File: src/rtl/block_mover_pkg.sv
// Shared constants and types for the block_mover animation slice.
package block_mover_pkg;

   localparam logic [3:0] CMD_BLACK    = 4'hF;
   localparam int         BLOCK_SIZE   = 4;
   localparam logic [2:0] COLOUR_BLACK = 3'b000;

   // VGA adapter port widths at 160x120.
   localparam int X_W = 8;
   localparam int Y_W = 7;
   localparam int C_W = 3;

   typedef enum logic [1:0] {
      ST_IDLE,
      ST_ERASE,
      ST_MOVE,
      ST_DRAW
   } state_t;

endpackage : block_mover_pkg

File: src/rtl/block_mover_if.sv
// VGA adapter pixel-write port: one pixel per clock when plot is high.
interface block_mover_if;
   import block_mover_pkg::*;

   logic [X_W-1:0] x;
   logic [Y_W-1:0] y;
   logic [C_W-1:0] colour;
   logic           plot;

   modport master (output x, y, colour, plot);
   modport slave  (input  x, y, colour, plot);

endinterface : block_mover_if

File: src/rtl/block_mover_pixel_sweep.sv
// 4x4 raster sweep counter: dx runs fastest, done flags the last pixel.
module pixel_sweep
   import block_mover_pkg::*;
(
   input  logic       CLK,
   input  logic       reset,
   input  logic       start,
   input  logic       active,
   output logic [1:0] dx,
   output logic [1:0] dy,
   output logic       done
);

   localparam logic [3:0] LAST_PIXEL = 4'(BLOCK_SIZE * BLOCK_SIZE - 1);

   logic [3:0] cnt;

   // Counter clears on start and advances one pixel per active cycle.
   always_ff @(posedge CLK) begin
      // NOTE: non-blocking (<=) so every flop samples pre-edge values; blocking here would create order-dependent races.
      if (!reset)
         cnt <= '0;
      else if (start)
         cnt <= '0;
      else if (active)
         cnt <= cnt + 4'd1;
   end

   assign dx   = cnt[1:0];
   assign dy   = cnt[3:2];
   assign done = active && (cnt == LAST_PIXEL);

endmodule : pixel_sweep

File: src/rtl/block_mover.sv
// Per-frame erase / step-left / redraw of a 4x4 block on the VGA pixel port.
module block_mover
   import block_mover_pkg::*;
#(
   parameter int unsigned X_START = 156,
   parameter int unsigned X_END   = 0,
   parameter int unsigned STEP    = 1,
   parameter int unsigned Y_ROW   = 60,
   parameter logic [2:0]  COLOUR  = 3'b100
)(
   input  logic           CLK,
   input  logic           reset,
   input  logic [3:0]     command,
   input  logic           enable,
   block_mover_if.master  vga,
   output logic           busy
);

   localparam logic [X_W-1:0] X_START_V  = X_W'(X_START);
   localparam logic [X_W-1:0] STEP_V     = X_W'(STEP);
   localparam logic [Y_W-1:0] Y_ROW_V    = Y_W'(Y_ROW);
   // x_pos - STEP is negative or below X_END exactly when x_pos < STEP + X_END.
   localparam logic [X_W:0]   WRAP_BELOW = (X_W+1)'(STEP + X_END);

   state_t         state;
   state_t         state_nx;
   logic [3:0]     prev_cmd;
   logic           frame_start;
   logic [X_W-1:0] x_pos;
   logic           sweep_start;
   logic           sweep_active;
   logic           sweep_done;
   logic [1:0]     dx;
   logic [1:0]     dy;

   // Remember last command so a frame fires only on the entry into Black.
   always_ff @(posedge CLK) begin
      if (!reset)
         prev_cmd <= 4'h0;
      else
         prev_cmd <= command;
   end

   assign frame_start = (command == CMD_BLACK) && (prev_cmd != CMD_BLACK) && enable;

   // State register.
   always_ff @(posedge CLK) begin
      if (!reset)
         state <= ST_IDLE;
      else
         state <= state_nx;
   end

   // Next-state logic; a trigger outside IDLE is simply dropped.
   always_comb begin
      // NOTE: default first so every path assigns state_nx and no latch is inferred.
      state_nx = state;
      unique case (state)
         ST_IDLE:  if (frame_start) state_nx = ST_ERASE;
         ST_ERASE: if (sweep_done)  state_nx = ST_MOVE;
         ST_MOVE:                   state_nx = ST_DRAW;
         ST_DRAW:  if (sweep_done)  state_nx = ST_IDLE;
         default:                   state_nx = ST_IDLE;
      endcase
   end

   assign sweep_start  = ((state == ST_IDLE) && frame_start) || (state == ST_MOVE);
   assign sweep_active = (state == ST_ERASE) || (state == ST_DRAW);

   pixel_sweep u_sweep (
      .CLK    (CLK),
      .reset  (reset),
      .start  (sweep_start),
      .active (sweep_active),
      .dx     (dx),
      .dy     (dy),
      .done   (sweep_done)
   );

   // Step the block left once per frame, wrapping back to X_START at the edge.
   always_ff @(posedge CLK) begin
      if (!reset)
         x_pos <= X_START_V;
      else if (state == ST_MOVE) begin
         if ({1'b0, x_pos} < WRAP_BELOW)
            x_pos <= X_START_V;
         else
            x_pos <= x_pos - STEP_V;
      end
   end

   // Output decode straight from state, sweep position and x_pos.
   always_comb begin
      vga.plot   = 1'b0;
      vga.colour = COLOUR_BLACK;
      vga.x      = x_pos;
      vga.y      = Y_ROW_V;
      unique case (state)
         ST_ERASE: begin
            vga.plot   = 1'b1;
            vga.colour = COLOUR_BLACK;
            vga.x      = x_pos + {6'b0, dx};
            vga.y      = Y_ROW_V + {5'b0, dy};
         end
         ST_DRAW: begin
            vga.plot   = 1'b1;
            vga.colour = COLOUR;
            vga.x      = x_pos + {6'b0, dx};
            vga.y      = Y_ROW_V + {5'b0, dy};
         end
         default: ;
      endcase
   end

   assign busy = (state != ST_IDLE);

endmodule : block_mover

File: src/flat_wrapper.sv
// flat-port wrapper written by rule: the top's interface ports become plain ports
module block_mover_flat import block_mover_pkg::*;
#(
   parameter int unsigned X_START = 156,
   parameter int unsigned X_END   = 0,
   parameter int unsigned STEP    = 1,
   parameter int unsigned Y_ROW   = 60,
   parameter logic [2:0]  COLOUR  = 3'b100
)
  (CLK, reset, command, enable, busy, vga_x, vga_y, vga_colour, vga_plot);
  block_mover_if vga_i ();
  input  logic CLK;
  input  logic reset;
  input  logic [3:0] command;
  input  logic enable;
  output logic busy;
  output wire logic [$bits(vga_i.x)-1:0] vga_x;
  output wire logic [$bits(vga_i.y)-1:0] vga_y;
  output wire logic [$bits(vga_i.colour)-1:0] vga_colour;
  output wire logic [$bits(vga_i.plot)-1:0] vga_plot;
  assign vga_x = vga_i.x;
  assign vga_y = vga_i.y;
  assign vga_colour = vga_i.colour;
  assign vga_plot = vga_i.plot;
  block_mover #(.X_START(X_START), .X_END(X_END), .STEP(STEP), .Y_ROW(Y_ROW), .COLOUR(COLOUR)) u_core (.CLK(CLK), .reset(reset), .command(command), .enable(enable), .vga(vga_i), .busy(busy));
endmodule
File: config.mk
export PLATFORM = ihp-sg13g2
export DESIGN_NAME = block_mover_flat
export DESIGN_NICKNAME = d
export VERILOG_FILES = /design/src/rtl/block_mover_pkg.sv /design/src/rtl/block_mover_if.sv /design/src/rtl/block_mover_pixel_sweep.sv /design/src/rtl/block_mover.sv /design/src/flat_wrapper.sv
export SDC_FILE = /design/constraint.sdc
export NUM_CORES = 1
export LEC_CHECK = 0
export BUFFER_PORTS_ARGS = -buffer_cell sg13g2_buf_2
export CORE_AREA = 30 30 93 96
export CTS_CLUSTER_DIAMETER = 100
export DETAILED_ROUTE_END_ITERATION = 8
export DIE_AREA = 0 0 123 126
export PLACE_DENSITY_LB_ADDON = 0.08
export SLEW_MARGIN = 20
export SYNTH_ARGS = -nofsm -noshare
export SYNTH_HDL_FRONTEND = slang
export SYNTH_SLANG_ARGS = --single-unit
File: constraint.sdc
create_clock -name CLK -period 1.81 [get_ports CLK]
set_input_delay 0.181 -clock CLK [delete_from_list [all_inputs] [get_ports CLK]]
set_output_delay 0.181 -clock CLK [all_outputs]
set_load 0.03 [all_outputs]
Yosys cells after proc, flatten, opt, wreduce, memory -nomap -nowiden
Index checks and enable logic that the tools add are counted.
- memory bits (read-only): 0
- latch bits: 0
- input bits: 7
- memories: 0
- register bits: 18
- memory bits (writable): 0
- word-level logic and storage cells: 39
- output and inout bits: 20
- multipliers: 0
- div/mod/pow operators: 0
- bitwise logic cells: 1
- equal/unequal tests: 9
- shifts and indexed selects: 0
- order comparisons: 1
- add/subtract/negate cells: 4
- muxes and demuxes: 9
- reductions and logical operators: 11
- operator list (cell ; count):
    8-bit 2-to-1 mux ; 2
    8-bit by 2-bit adder with 8-bit output ; 1
    4-bit equality test (second input constant) ; 2
    8-bit by 1-bit less-than comparator with 1-bit output (second input constant) ; 1
    2-bit one-hot mux with 4 select lines ; 1
    8-bit by 1-bit subtractor with 8-bit output (second input constant) ; 1
    6-bit by 2-bit adder with 7-bit output (first input constant) ; 1
    7-bit 2-to-1 mux ; 1
    2-bit 2-to-1 mux ; 3
    2-bit by 1-bit inequality test with 1-bit output (second input constant) ; 3
    4-bit by 1-bit adder with 4-bit output (second input constant) ; 1
    2-bit equality test (second input constant) ; 2
    1-bit logical AND ; 4
    4-bit inequality test (second input constant) ; 1
    2-bit OR reduction ; 2
    3-bit 2-to-1 mux ; 1
    3-bit AND reduction ; 1
    2-bit by 1-bit equality test with 1-bit output (second input constant) ; 1
    2-bit zero test ; 1
    1-bit logical OR ; 2
    2-bit nonzero test ; 1
    1-bit 2-to-1 mux ; 1
    1-bit inverter ; 1

Depth between registers and ports, before layout
Gate-level depths: netlist of the first run.
- depth in word-level cells: 6
- mapped depth: 5
- mapped depth without buffers: 4

Hierarchy
From an unflattened synthesis of the first run, not the netlist that was laid out.
- cells, all modules: 117
- area, all modules: 1836.1 um2
- modules (own cells, without submodules) (module ; cells each ; sequential area each (um2) ; area each (um2) ; times used):
    block_mover ; 99 ; 685.8 ; 1496.8 ; 1
    pixel_sweep ; 18 ; 196.0 ; 339.3 ; 1

Worst setup path before layout of the first run
OpenSTA, ideal clock, no wires.
- kind: register -> output
- start point: register u_core.state[0]
- end point: output vga_x[7]
- path buffers: 1
- stages on the path, launching flop included: 6
- arrival time: 1.029 ns
- data required time: 1.629 ns
- path slack: 0.600 ns
- cell sequence: dfrbpq_1 buf_8 and2_1 a22oi_1 nor4_2 xor2_1
- word-level cells in the longest chain between the ends: 3
- elaborated cells between the ends (all ways): 4
- those cells by class: eq/ne (2); mux (1); reduce/logical (1)
- RTL lines (element ; RTL line ; text):
    start: declaration ; block_mover.sv:25 ; state_t state;
    start signal: assignment ; block_mover.sv:51 ; state <= state_nx;
    2-bit equality test / 2-bit by 1-bit equality test with 1-bit output (equally long branches) ; block_mover.sv:98 ; unique case (state)
    2-bit OR reduction (no source line) (*) ; - ;
    8-bit 2-to-1 mux (*) ; - ;
    end: declaration ; flat_wrapper.sv:17 ; output wire logic [$bits(vga_i.x)-1:0] vga_x;
Mark *: on every way between the ends. The rest lies on a longest branch, timed or not.

Worst setup path after layout of the first run
- start point: register u_core.x_pos[0]
- end point: output vga_x[6]
- word-level cells in the longest chain between the ends: 2
- RTL lines (element ; RTL line ; text):
    start: declaration ; block_mover.sv:29 ; logic [X_W-1:0] x_pos;
    start signal: assignment ; block_mover.sv:88 ; x_pos <= x_pos - STEP_V;
    8-bit by 2-bit adder with 8-bit output ; block_mover.sv:102, block_mover.sv:108 ;
    8-bit 2-to-1 mux ; - ;
No other way between the ends.

==> out/results.txt, run 1 <==
The flow ran to the end, and the final reports show no timing, DRC or antenna violations. The first global-routing pass estimated 5.472 mm of wire. The tools report the number of antenna violations at the first check in global routing as 0.

The final period utilization was 0.7794. Hold repair after CTS inserted 0 buffers. Xor and xnor area share after synthesis: 0.1402. By area the synthesized netlist is led by sg13g2_dfrbpq_1 47%, sg13g2_xnor2_1 7.8%, sg13g2_xor2_1 6.2%. Summed over all layers, the routed wires come to 3.559 mm. The portion of netlist area occupied by mux cells was 0.009737; the number of max-fanout violations in the final report was 0. The count of nets left with antenna violations once routing finished came out at 0. Dividing total power by cell area gives a power density of 322.1 nW/um^2. For this design the top-level I/O count stands at 27. Subtracting the final worst setup slack from the clock period gives 1.411 ns. The synthesized design spends more area on one cell type than any other, namely sg13g2_dfrbpq_1. In this run the deepest clock path goes through 2 buffers. For the total of cells resized after clock tree synthesis, the log shows 0.

Category of cells accounting for the largest share of critical-path delay: simple AND/OR/NAND/NOR gates. Setup repair after global routing left no endpoint under its margin. Synthesis handed over a netlist of 114 instances. The area fraction of the dominant cell type after synthesis was 0.4732; the floorplan row count was 17. After detailed routing, the number of remaining DRC violations is 0. For this design the static power due to leakage is 0.1173 uW. The count of TritonRoute iterations in the first routing pass was 4; the synthesized area per cell was 16.35 um^2. For this run, the leading register cell type out of synthesis is sg13g2_dfrbpq_1. The main combinational cell family by area after synthesis was simple AND/OR/NAND/NOR gates. STA puts the critical path data arrival time at 1.23 ns. The number of buffers and inverters on the critical path is 1. For the number of maximum-capacitance constraint violations, the log shows 0. The tools report the hold violation count in the final report as 0. The netlist uses 26 different library cells. The half-perimeter wire length of the detailed placement result is 2.898 mm.

Clock tree synthesis selected as its root buffer the cell sg13g2_buf_2. The critical path goes through and3_1, a22oi_1, nor3_1, xnor2_1, buf_2. At the pin with the least slew margin, the transition time is 0.2138 ns. Input and output buffers added on the ports amount to 19. The all-layer global routing usage is 0.03286, and the number of tap instances is 0. After synthesis the netlist holds a flip-flop and latch count of 18. The worst hold path belongs to the class input port to register. Across the routed clock network, the largest skew measured is 0.01109 ns. The logs give 0.9147 for the worst slew slack as a fraction of its limit and 0.4647 for the initial core utilization. For the worst setup path, the data required time is 1.63 ns.

The tools report the sink count of the clock tree as 18. Fill cells in the final layout number 248. For this block, the via count after detailed routing is 804. The total congestion overflow after global routing was 0. Clock latency on the worst-skew pair, taken at its later pin, is 0.19 ns. TritonCTS built the clock tree. Entering global routing, the biggest net connects 8 pins.

The sequential fraction of the synthesis area was 0.4732. Yosys instantiated no cell more often than sg13g2_dfrbpq_1. The share of layout cells above drive strength 1 came out at 0.1847. The kind of capture point of the worst setup path was a primary output. Clock-pin slew was measured on the worst setup and hold paths at 0.06 ns. The top fanout value on the critical path was 7. Class of the most critical setup path: register to primary output. The run gives 5 as the TritonCTS buffer count. The complex-gate fraction of the synthesized area came out at 0.05840. The cell area that synthesis handed to floorplanning was 1863 um^2. Maximum ir drop on the vdd rail: 4079 uV. The floorplan step defined a core boundary enclosing 4010 um^2. The total setup buffers inserted after CTS was 0; the setup TNS was 0 ns. The vertical extent of the die works out to 126 um.

The die covers 15500 um^2. After detailed routing, the number of vias per cell comes to 5.121. With fillers left out, the area of the finished cells amounts to 2199 um^2. For the count of synthesis-stage warnings from yosys, the log shows 1.

The final-report max-slew violation count was 0; the detail-routed net length per standard cell was 22.67 um. The area growth from synthesis to layout works out to 18.01%. After the first detailed-routing iteration, the DRC count stood at 18. The run gives 864 as the via count of the first global-routing pass. The commonest cells after synthesis are 18 x sg13g2_dfrbpq_1, 12 x sg13g2_nand2_1, 10 x sg13g2_nor2_1, 10 x sg13g2_xnor2_1.

At the end of routability-driven placement, the weighted congestion stood at 0.4932. 0 antenna diodes ended up in the layout. The largest single stage delay on the critical path is 0.29 ns. Setup violations remaining at the end of the flow were counted as 0. After the last flow step, the layout net total stands at 164. In this run the number of H-tree levels came out at 2.

The floorplan step set the die width to 123 um. Area share of and/or/nand/nor cells after synthesis: 0.2522. On the critical path, the stage with the largest delay is an instance of sg13g2_dfrbpq_1.

The maximum frequency from static timing analysis was 708.9 MHz. Once placement finished, the instance area stood at 2143 um^2. The type of element launching the critical path is a register.
routing by layer:
layer	vias up	track usage	routed length [um]
Metal2	350	0.08157	1920
Metal1	442	-	-
Metal3	12	0.05335	1588
Metal5	-	0	0
Metal4	0	0	49
cells in the final DEF, fill, tap and decap left out, types with 2 or more instances in the layout:
| master | Yosys | layout |
|---|---|---|
| sg13g2_buf_2 | 0 | 24 |
| sg13g2_tiehi | 1 | 22 |
| sg13g2_dfrbpq_1 | 18 | 18 |
| sg13g2_nand2_1 | 12 | 12 |
| sg13g2_nor2_1 | 10 | 10 |
| sg13g2_xnor2_1 | 10 | 10 |
| sg13g2_and2_1 | 8 | 8 |
| sg13g2_xor2_1 | 8 | 8 |
| sg13g2_inv_1 | 5 | 7 |
| sg13g2_nand3_1 | 6 | 6 |
| sg13g2_o21ai_1 | 5 | 5 |
| sg13g2_nand4_1 | 4 | 4 |
| sg13g2_a21oi_1 | 3 | 3 |
| sg13g2_tielo | 1 | 3 |
| sg13g2_buf_1 | 8 | 3 |
| sg13g2_and3_1 | 2 | 2 |
| sg13g2_a21o_1 | 2 | 2 |
| sg13g2_nor4_2 | 2 | 2 |
per-stage QoR:
step                cells    util  setup slack (ns)  hold WS (ns)  power, uW
floorplan             137       -            0.6000        0.2675      561.0
global placement      150  0.5344            0.6655        0.3290      565.9
detailed placement    150  0.5344            0.6023        0.3299      566.5
CTS                   157  0.5484            0.3678        0.1291      714.6
global route          157  0.5484            0.2649        0.1140      734.2
finish                157  0.5484            0.3994        0.1414      708.3
cells by family after synthesis:
group,Yosys count
compound gates,11
xor+xnor,18
buf+inv,14
flops,18
mux,1
other cells,2
simple gates,50
area by class of cell:
cell class	instances	area [um^2]	area share
clock inverter	2	10.89	0.004951
sequential	18	881.8	0.4010
multi-input combinational	80	858.2	0.3903
tie	25	181.4	0.08251
clock buffer	5	45.36	0.02063
inverter	5	27.22	0.01238
timing repair buffer	22	194.1	0.08828
flip-flops by register name, indices dropped and copies added, names as in the netlist:
signal,count
u_core.x_pos,8
u_core.prev_cmd,4
u_core.u_sweep.cnt,4
u_core.state,2
worst paths after layout:
check,start,endpoint,slack [ns],cells past startpoint
worst max-delay path,u_core.x_pos[0],vga_x[6],0.40,5
worst min register to register,u_core.x_pos[5],u_core.x_pos[5],0.34,2
worst max register to register,u_core.state[0],u_core.x_pos[5],0.64,6
worst min-delay path,command[3],u_core.prev_cmd[3],0.14,2
where the power goes:
part / internal (uW) / total [uW] / switching [uW]
sequential: 527 / 529 / 1.76
combinational: 7.40 / 30.8 / 23.4
clock: 58.3 / 149 / 90.4
No activity file was read; power rests on OpenSTA's default activity.
==> run 2, diff against run 1 <==
ABC_AREA = 1   (was not set)
CORE_AREA = not set   (was 30 30 93 96)
CORE_MARGIN = 30   (was not set)
CORE_UTILIZATION = 48   (was not set)
DIE_AREA = not set   (was 0 0 123 126)
clock period = 1.2 ns   (was 1.81 ns; I/O delays follow)
==> run 2 against run 1 <==
  * The flow now finishes with violations (negative setup slack)
  * Largest power group unchanged
  * Critical path depth is 4 higher
  * Sequential power is 51% higher
  * Sequential share of layout area is 2.8 points lower
  * Highest routed layer unchanged
  * Cell count is 24% higher
  * Synthesized cell count is 23% higher
  * Non-clock buffer count is 11 higher
  * Area after synthesis is 2.2% higher
  * Critical path type unchanged
  * Power is 51% higher
  * Die area is 2.4% lower
  * Clock skew is 0.0034 ns lower
  * Critical endpoint is now vga_x[7]
==> out/results.txt, run 2 <==
Traced cell by cell, the critical path runs through nand2_2, o21ai_1, nand4_1, buf_2, nor2_2, nand3_1, nand2_2, nand2_2, buf_8. The complex-gate fraction of the synthesized area came out at 0.05714 (-0.001261). The capture endpoint of the worst hold path is u_core.prev_cmd[2]. The slack of the worst reg-to-reg path is 0.01 ns (-0.63 ns). The register with the most flip-flops in the final layout is u_core.x_pos. The smallest setup slack after layout is -0.09318 ns (-0.4926 ns). The clock-pin slew of the registers on the worst-case setup and hold paths came out at 0.06 ns (about the same). The run gives 0.9203 (+0.005572) as the worst slew slack as a fraction of its limit. The count of TritonRoute iterations in the first routing pass was 4 (unchanged); the hold buffer count at CTS was 0 (unchanged). The synthesis-stage register bit count was 18 (unchanged). In the post-synthesis netlist, the biggest area contributors are sg13g2_dfrbpq_1 46%, sg13g2_nand2_1 8.0%, sg13g2_nand3_1 6.2%. The area growth from synthesis to layout is 24.76%. The cell count of the worst hold path was 3 (+1). The largest area contributor in the synthesized netlist was sg13g2_dfrbpq_1. Via density per instance: 4.902 (-4.3%).

The worst path in the final design needs a cycle of 1.293 ns, including I/O delays and setup. The final reports fail on negative setup slack. The power per cell area came out at 449.8 nW/um^2 (+40%). The logs give 0 (unchanged) for the count of inserted antenna diode cells and 2 (unchanged) for the level count of the clock H-tree.

For the setup slack at placement, the log shows 0.05810 ns (-0.5442 ns). The worst flop-to-flop path startpoint is u_core.x_pos[0]. The run gives 1069 uW (+51%) as the post-route total power. For the routability-driven placement congestion ratio, the log shows 0.5014 (+1.7%). The tools report the area of the mapped netlist as 1905 um^2 (+2.2%). The number of cells on the worst reg-to-reg path came out at 10 (+4).

The tools report the number of antenna violations at the first check in global routing as 0 (unchanged). The tools report the floorplan row count as 16 (-1). The tools report the maximum count of clock buffers along a single path as 2 (unchanged).

The count of input and output buffers is 19 (unchanged), and the area share of and/or/nand/nor cells after synthesis is 0.3133 (+0.06114). For the via count of the first global-routing pass, the log shows 947 (+9.6%). The vertical extent of the die works out to 123 um (-2.4%). The tools report the number of maximum-capacitance constraint violations as 0 (unchanged). The detail-routed net length per standard cell works out to 19.15 um (-16%).

In this run the most critical hold path is launched from command[2]. The worst hold-check slack was 0.06836 ns (-0.07307 ns). The tools report the number of top-level pins as 27 (unchanged). The first-iteration detailed-routing DRC count came out at 45 (+27).

The first-pass GRT wire length came out at 5.889 mm (+7.6%). In this run the critical register-to-register path is captured at u_core.x_pos[6]. Setup repair after global routing could not meet its margin everywhere. In this run the clock root is driven by a sg13g2_buf_2. The count of filler cells inserted in the layout is 206 (-17%). Timing would allow up to 773.3 MHz. Measured slew at the worst slew-check pin: 0.1998 ns (-0.01397 ns).

Half-perimeter wire length of the detailed placement result: 2.919 mm (+0.72%). The most common library cell in the layout ignoring fill and taps is sg13g2_buf_2. The endpoint arrival time on the critical path is 1.17 ns (-0.06 ns).

The tools report the number of distinct standard cells referenced by the synthesized netlist as 22 (-15%). The flip-flop count of the largest register after layout came out at 8 (unchanged). The run gives 5 (unchanged) as the TritonCTS buffer count. The sequential fraction of the synthesis area was 0.4629 (-0.01038).

By count the netlist is led by 21 x sg13g2_inv_1, 21 x sg13g2_nand2_1, 18 x sg13g2_dfrbpq_1. The sink count of the clock tree is 18 (unchanged). The type of the most critical hold path was input port to register. The tools report the total detailed-routing wirelength as 3.716 mm (+4.4%).

The total congestion overflow after global routing was 0 (unchanged). The top fanout value on the critical path is 3 (-4). The share of layout cells above drive strength 1 is 0.2010 (+0.01632), and the insertion delay to the later sink of the worst-skew pair is 0.19 ns (about the same). Count of antenna-violating nets left after detailed routing: 0 (unchanged).

The leakage power came out at 0.09556 uW (-19%). The largest individual stage delay along the critical path comes from the cell sg13g2_dfrbpq_2. The final setup violation count is 3 (+3). Number of tap instances: 0 (unchanged).

The width of the chip works out to 123 um (unchanged). TritonCTS built the clock tree. The top cell types in the final layout, fill and taps aside, are 24 x sg13g2_buf_2, 23 x sg13g2_inv_1, 22 x sg13g2_tiehi, 19 x sg13g2_nand2_1, 15 x sg13g2_dfrbpq_1.

The synthesized area per cell works out to 13.61 um^2 (-17%). Maximum ir drop on the vdd rail: 4567 uV (+12%). The overall die area was 15130 um^2 (-2.4%). The data required time at the worst endpoint is 1.08 ns (-0.55 ns). The worst setup path is captured at a primary output. STA classifies the critical path startpoint as a register. The hold violation count in the final report is 0 (unchanged), and the xor and xnor area share after synthesis is 0.06095 (-0.07926). The most used flip-flop cell after synthesis was sg13g2_dfrbpq_1. The final-stage net count is 201 (+23%).

The logs give 0.03502 (+0.002164) for the all-layer global routing usage and 140 (+23%) for the cell count after synthesis. The final routed DRC violation total came out at 0 (unchanged). The area fraction of the dominant cell type after synthesis was 0.4629 (-0.01038). For the maximum clock skew at final layout, the log shows 0.007722 ns (-0.003372 ns). The class of the most critical setup path was register to primary output.

The largest registers in the layout are u_core.x_pos (8), u_core.prev_cmd (4), u_core.u_sweep.cnt (4). Main combinational cell family by area after synthesis: simple AND/OR/NAND/NOR gates. The most used cell along the critical path was sg13g2_nand2_2.

The run gives 3774 um^2 (-5.9%) as the core footprint. The flow ran to the end, but the final reports show violations. Category of cells accounting for the largest share of critical-path delay: simple AND/OR/NAND/NOR gates.

Delay of the slowest cell on the worst path: 0.20 ns (-0.09 ns). Number of max-fanout violations in the final report: 0 (unchanged). The number of buffers and inverters on the critical path is 2 (+1). The initial core utilization is 0.5048 (+0.04010), and the final-report max-slew violation count is 0 (unchanged). The portion of netlist area occupied by mux cells was 0 (-0.009737). The final period utilization is 1.078.

The largest net degree at the start of global routing is 9 (+1). The tools report the total via count after detailed routing as 951 (+18%). Count of synthesis-stage warnings from yosys: 1 (unchanged).
run 2: cell types whose count changed after synthesis, moves of 3 or more:
cell,delta
sg13g2_nand3_1,+7
sg13g2_nor2b_1,+5
sg13g2_and2_1,-8
sg13g2_inv_1,+16
sg13g2_xor2_1,-7
sg13g2_a21oi_1,+6
sg13g2_nand2_1,+9
sg13g2_xnor2_1,-3
sg13g2_nor3_1,+5
run 2: final cells by class:
cell class              count  area, um^2  share of cell area
multi-input cells          89       832.8              0.3504
inverters                  22       121.6             0.05115
tie cells                  25       181.4             0.07634
clock buffers               5       45.36             0.01908
flip-flops and latches     18       887.2              0.3733
repair buffers             33       297.6              0.1252
clock inverters             2       10.89            0.004580
run 2: where the power goes:
| part | switching, uW | internal [uW] |
|---|---|---|
| registers | 1.97 | 796 |
| logic | 36.4 | 11.5 |
| clock network | 136 | 87.9 |
| total | 174 | 895 |
run 2: logic make-up after synthesis:
group,count (synthesis)
simple gates,69
buf+inv,31
flops,18
compound gates,12
xor+xnor,8
other cells,2
run 2: stage by stage:
| step | area [um^2] | TNS (ns) | cells | utilization |
|---|---|---|---|---|
| 4_1_cts | 2368 | -0.1732 | 194 | 0.6274 |
| 3_5_place_dp | 2237 | 0 | 181 | 0.5928 |
| 5_1_grt | 2377 | -0.7282 | 194 | 0.6298 |
| 2_1_floorplan | 2072 | 0 | 163 | - |
| 3_3_place_gp | 2237 | 0 | 181 | 0.5928 |
| 6_report | 2377 | -0.1775 | 194 | 0.6298 |
run 2: per-layer routing:
metal   global-route usage  up-vias  share of wire  wire [um]
Metal2             0.08894      400           0.55       2052
Metal4                   0        0          0.031        116
Metal3             0.05496       17           0.42       1546
Metal1                   -      534              -          -
Metal5                   0        -              0          0
run 2: worst min-delay path, stage by stage:
cell and delay [ns]:
sg13g2_buf_2 0.06, sg13g2_nand2_1 0.03, sg13g2_inv_1 0.02
run 2: worst max path at each step:
stage	from	end	slack (ns)	cells after the start
2_1_floorplan	u_core.x_pos[0]	vga_x[6]	0.05	5
6_report	u_core.u_sweep.cnt[0]	vga_x[7]	-0.09	9
3_3_place_gp	u_core.u_sweep.cnt[0]	vga_x[7]	0.09	7
5_1_grt	u_core.u_sweep.cnt[0]	vga_x[7]	-0.19	9
3_5_place_dp	u_core.u_sweep.cnt[0]	vga_x[7]	0.06	7
4_1_cts	u_core.u_sweep.cnt[1]	vga_x[7]	-0.08	8
run 2: what timing repair did:
action                                  CTS  global route
gates resized for setup                   7             3
endpoints found under the setup margin    4             7
endpoints found under the hold margin     0             0
setup buffers                             6             2
pin swaps                                 6             4
==> run 3, diff against run 2 <==
CELL_PAD_IN_SITES_DETAIL_PLACEMENT = 2   (was not set)
CELL_PAD_IN_SITES_GLOBAL_PLACEMENT = 2   (was not set)
CORE_UTILIZATION = 29   (was 48)
==> run 3 against run 2 <==
  * Clock skew is 0.0039 ns lower
  * Hold slack better by 0.011 ns
  * Power grew 8.2%
  * Die area increased by 32%
  * The run still ends with negative setup slack unresolved
  * Sequential cell count did not move
  * Count of clock-buffer cells in the layout stayed put
  * Largest power group unchanged
  * Critical endpoint is now vga_x[6]
  * Sequential share of layout area down 0.90 points
==> out/results.txt, run 3 (synthesized netlist as in run 2, its figures left out) <==
Final routed DRC violation total: 0 (unchanged). The largest registers in the layout are u_core.x_pos (8), u_core.prev_cmd (4), u_core.u_sweep.cnt (4). Total via count after detailed routing: 963 (+1.3%). The number of cells on the worst reg-to-reg path works out to 9 (-1).

The standard cell area after detailed placement came out at 2246 um^2 (+0.41%). For the final-stage net count, the log shows 207 (+3.0%). The library cell used most frequently in the layout, excluding fill and tap cells, is sg13g2_inv_1. Class of the most critical setup path: register to primary output. Final design instance area without fill: 2440 um^2 (+2.7%). The top fanout value on the critical path was 5 (+2); the slack of the worst reg-to-reg path was 0.05 ns (+0.04 ns). For the count of inserted antenna diode cells, the log shows 0 (unchanged). The flow ran to the end, but the final reports show violations.

The via count of the first global-routing pass came out at 1093 (+15%). The number of tap instances was 0 (unchanged); the maximum frequency from static timing analysis was 750.0 MHz (-3.0%). The tools report the area of the multi-input gates as 832.8 um^2 (unchanged). The run gives 5 (unchanged) as the TritonCTS buffer count.

The final reports fail on negative setup slack. The worst setup path is captured at a primary output. The hold buffer count at CTS was 0 (unchanged); the maximum clock skew at final layout was 0.003821 ns (-0.003901 ns). The tools report the launch instance of the worst min-delay path as command[2]. The initial core utilization came out at 0.2976 (-0.2072). TritonCTS built the clock tree. The end of the worst register-to-register path was u_core.x_pos[6]. The total detailed-routing wirelength was 4.564 mm (+23%); the detail-routed net length per standard cell was 22.82 um (+19%).

The measured slew at the worst slew-check pin was 0.2091 ns (+0.009259 ns). The number of antenna violations at the first check in global routing was 0 (unchanged); the flip-flop count of the largest register after layout was 8 (unchanged). The area of all sequential standard cells came out at 889.1 um^2 (+0.20%). From synthesis to final layout, the design area changed by 28.10%. The count of antenna-violating nets left after detailed routing came out at 0 (unchanged). CTS placed an instance of sg13g2_buf_4 at the clock tree root.

The share of layout cells above drive strength 1 came out at 0.2000 (-0.001031). The tools report the level count of the clock H-tree as 2 (unchanged). The largest register by flop count is u_core.x_pos. For the insertion delay to the later sink of the worst-skew pair, the log shows 0.19 ns (about the same). For the overall die area, the log shows 19900 um^2 (+32%). The tools report the floorplan row count as 21 (+5).

Type of the most critical hold path: input port to register. The run gives 0.03220 (-0.002823) as the all-layer global routing usage. The largest net degree at the start of global routing came out at 8 (-1). Via density per instance: 4.815 (-1.8%). The final-report max-slew violation count is 0 (unchanged), and the first-pass GRT wire length is 6.984 mm (+19%). The vertical extent of the die works out to 141.1 um (+15%). The worst hold path terminates at u_core.prev_cmd[2]. The routability-driven placement congestion ratio is 0.4969 (-0.90%). The clock-pin slew of the registers on the worst-case setup and hold paths is 0.04 ns (-0.02 ns). The maximum count of clock buffers along a single path was 2 (unchanged). The power per cell area was 474.2 nW/um^2 (+5.4%). Setup repair after global routing could not meet its margin everywhere. For the setup TNS, the log shows -0.3728 ns (-0.1953 ns). The first-iteration detailed-routing DRC count is 19 (-58%), and the number of top-level pins is 27 (unchanged). The maximum ir drop on the vdd rail was 6560 uV (+44%); the setup slack at placement was 0.01144 ns (-0.04666 ns). In this run the critical register-to-register path is launched from u_core.x_pos[1]. The count of TritonRoute iterations in the first routing pass was 4 (unchanged); the width of the chip was 141.1 um (+15%). The data required time at the worst endpoint was 1.08 ns (about the same).

The run gives 6401 um^2 (+70%) as the core footprint. The leakage power was 0.2446 uW (+160%); the number of max-fanout violations in the final report was 0 (unchanged). The final setup violation count came out at 4 (+1).

Hold violation count in the final report: 0 (unchanged). The run gives 1.21 ns (+0.04 ns) as the endpoint arrival time on the critical path. The cell count of the worst hold path works out to 3 (unchanged). In the layout the commonest cells are 23 x sg13g2_inv_1, 22 x sg13g2_tiehi, 20 x sg13g2_nand2_1, 19 x sg13g2_buf_2, 18 x sg13g2_buf_1. The half-perimeter wire length of the detailed placement result was 3.650 mm (+25%); the sink count of the clock tree was 18 (unchanged). The smallest setup slack after layout is -0.1333 ns (-0.04015 ns). The count of input and output buffers was 19 (unchanged); the total congestion overflow after global routing was 0 (unchanged). The run gives 0.9166 (-0.003692) as the worst slew slack as a fraction of its limit. The tools report the type of element launching the critical path as a register. The tools report the number of maximum-capacitance constraint violations as 0 (unchanged). Count of filler cells inserted in the layout: 483 (+130%). Final critical path time including I/O delays and setup: 1.333 ns (+0.04015 ns). The share of the core filled with cells was 0.3812 (-0.2486); the final period utilization was 1.111 (+0.03345).
## run 3: report_power, final
| group | internal, uW | switching [uW] | total, uW |
|---|---|---|---|
| clock network | 158 | 148 | 307 |
| logic | 11.3 | 37.1 | 48.5 |
| registers | 800 | 2.26 | 802 |
| total | 969 | 188 | 1160 |
## run 3: worst max path at each step
stage,start,to,cells past startpoint
finish,u_core.u_sweep.cnt[1],vga_x[6],7
CTS,u_core.u_sweep.cnt[1],vga_x[6],7
global placement,u_core.x_pos[1],u_core.x_pos[6],9
floorplan,u_core.x_pos[0],vga_x[6],5
global route,u_core.u_sweep.cnt[0],vga_x[7],8
detailed placement,u_core.x_pos[1],u_core.x_pos[6],9
## run 3: worst max-delay path, cell delays in order (launching register included)
cell             delay, ns
sg13g2_dfrbpq_2       0.22
sg13g2_nor2_2         0.04
sg13g2_o21ai_1        0.11
sg13g2_nand4_1        0.13
sg13g2_buf_2          0.13
sg13g2_nor3_2         0.12
sg13g2_xnor2_1        0.13
sg13g2_buf_2          0.14
## run 3: what timing repair did
action / 4_1_cts / 5_1_grt
endpoints found under the setup margin: 5 / 7
setup buffers: 6 / 6
hold endpoints to repair: 0 / 0
pin swaps: 2 / 4
gates resized for setup: 7 / 3
## run 3: layout make-up
| cell class | instances | area share |
|---|---|---|
| tie cells | 25 | 0.07435 |
| clock inverters | 2 | 0.004461 |
| multi-input cells | 89 | 0.3413 |
| flip-flops and latches | 18 | 0.3643 |
| clock buffers | 5 | 0.02974 |
| repair buffers | 39 | 0.1361 |
| inverters | 22 | 0.04981 |
## run 3: through the flow
stage          std cells  hold slack, ns  power, uW
6_report             200         0.07886       1157
3_5_place_dp         182          0.2740      857.4
3_3_place_gp         182          0.2740      856.3
5_1_grt              200         0.07271       1200
2_1_floorplan        163          0.1994      845.9
4_1_cts              195         0.07195       1170
## run 3: metal layers
| layer | share of wire | wire length (um) | GRT usage |
|---|---|---|---|
| Metal5 | 0 | 0 | 0 |
| Metal2 | 0.56 | 2538 | 0.07650 |
| Metal3 | 0.44 | 1994 | 0.05460 |
| Metal4 | 0.0068 | 31 | 0 |
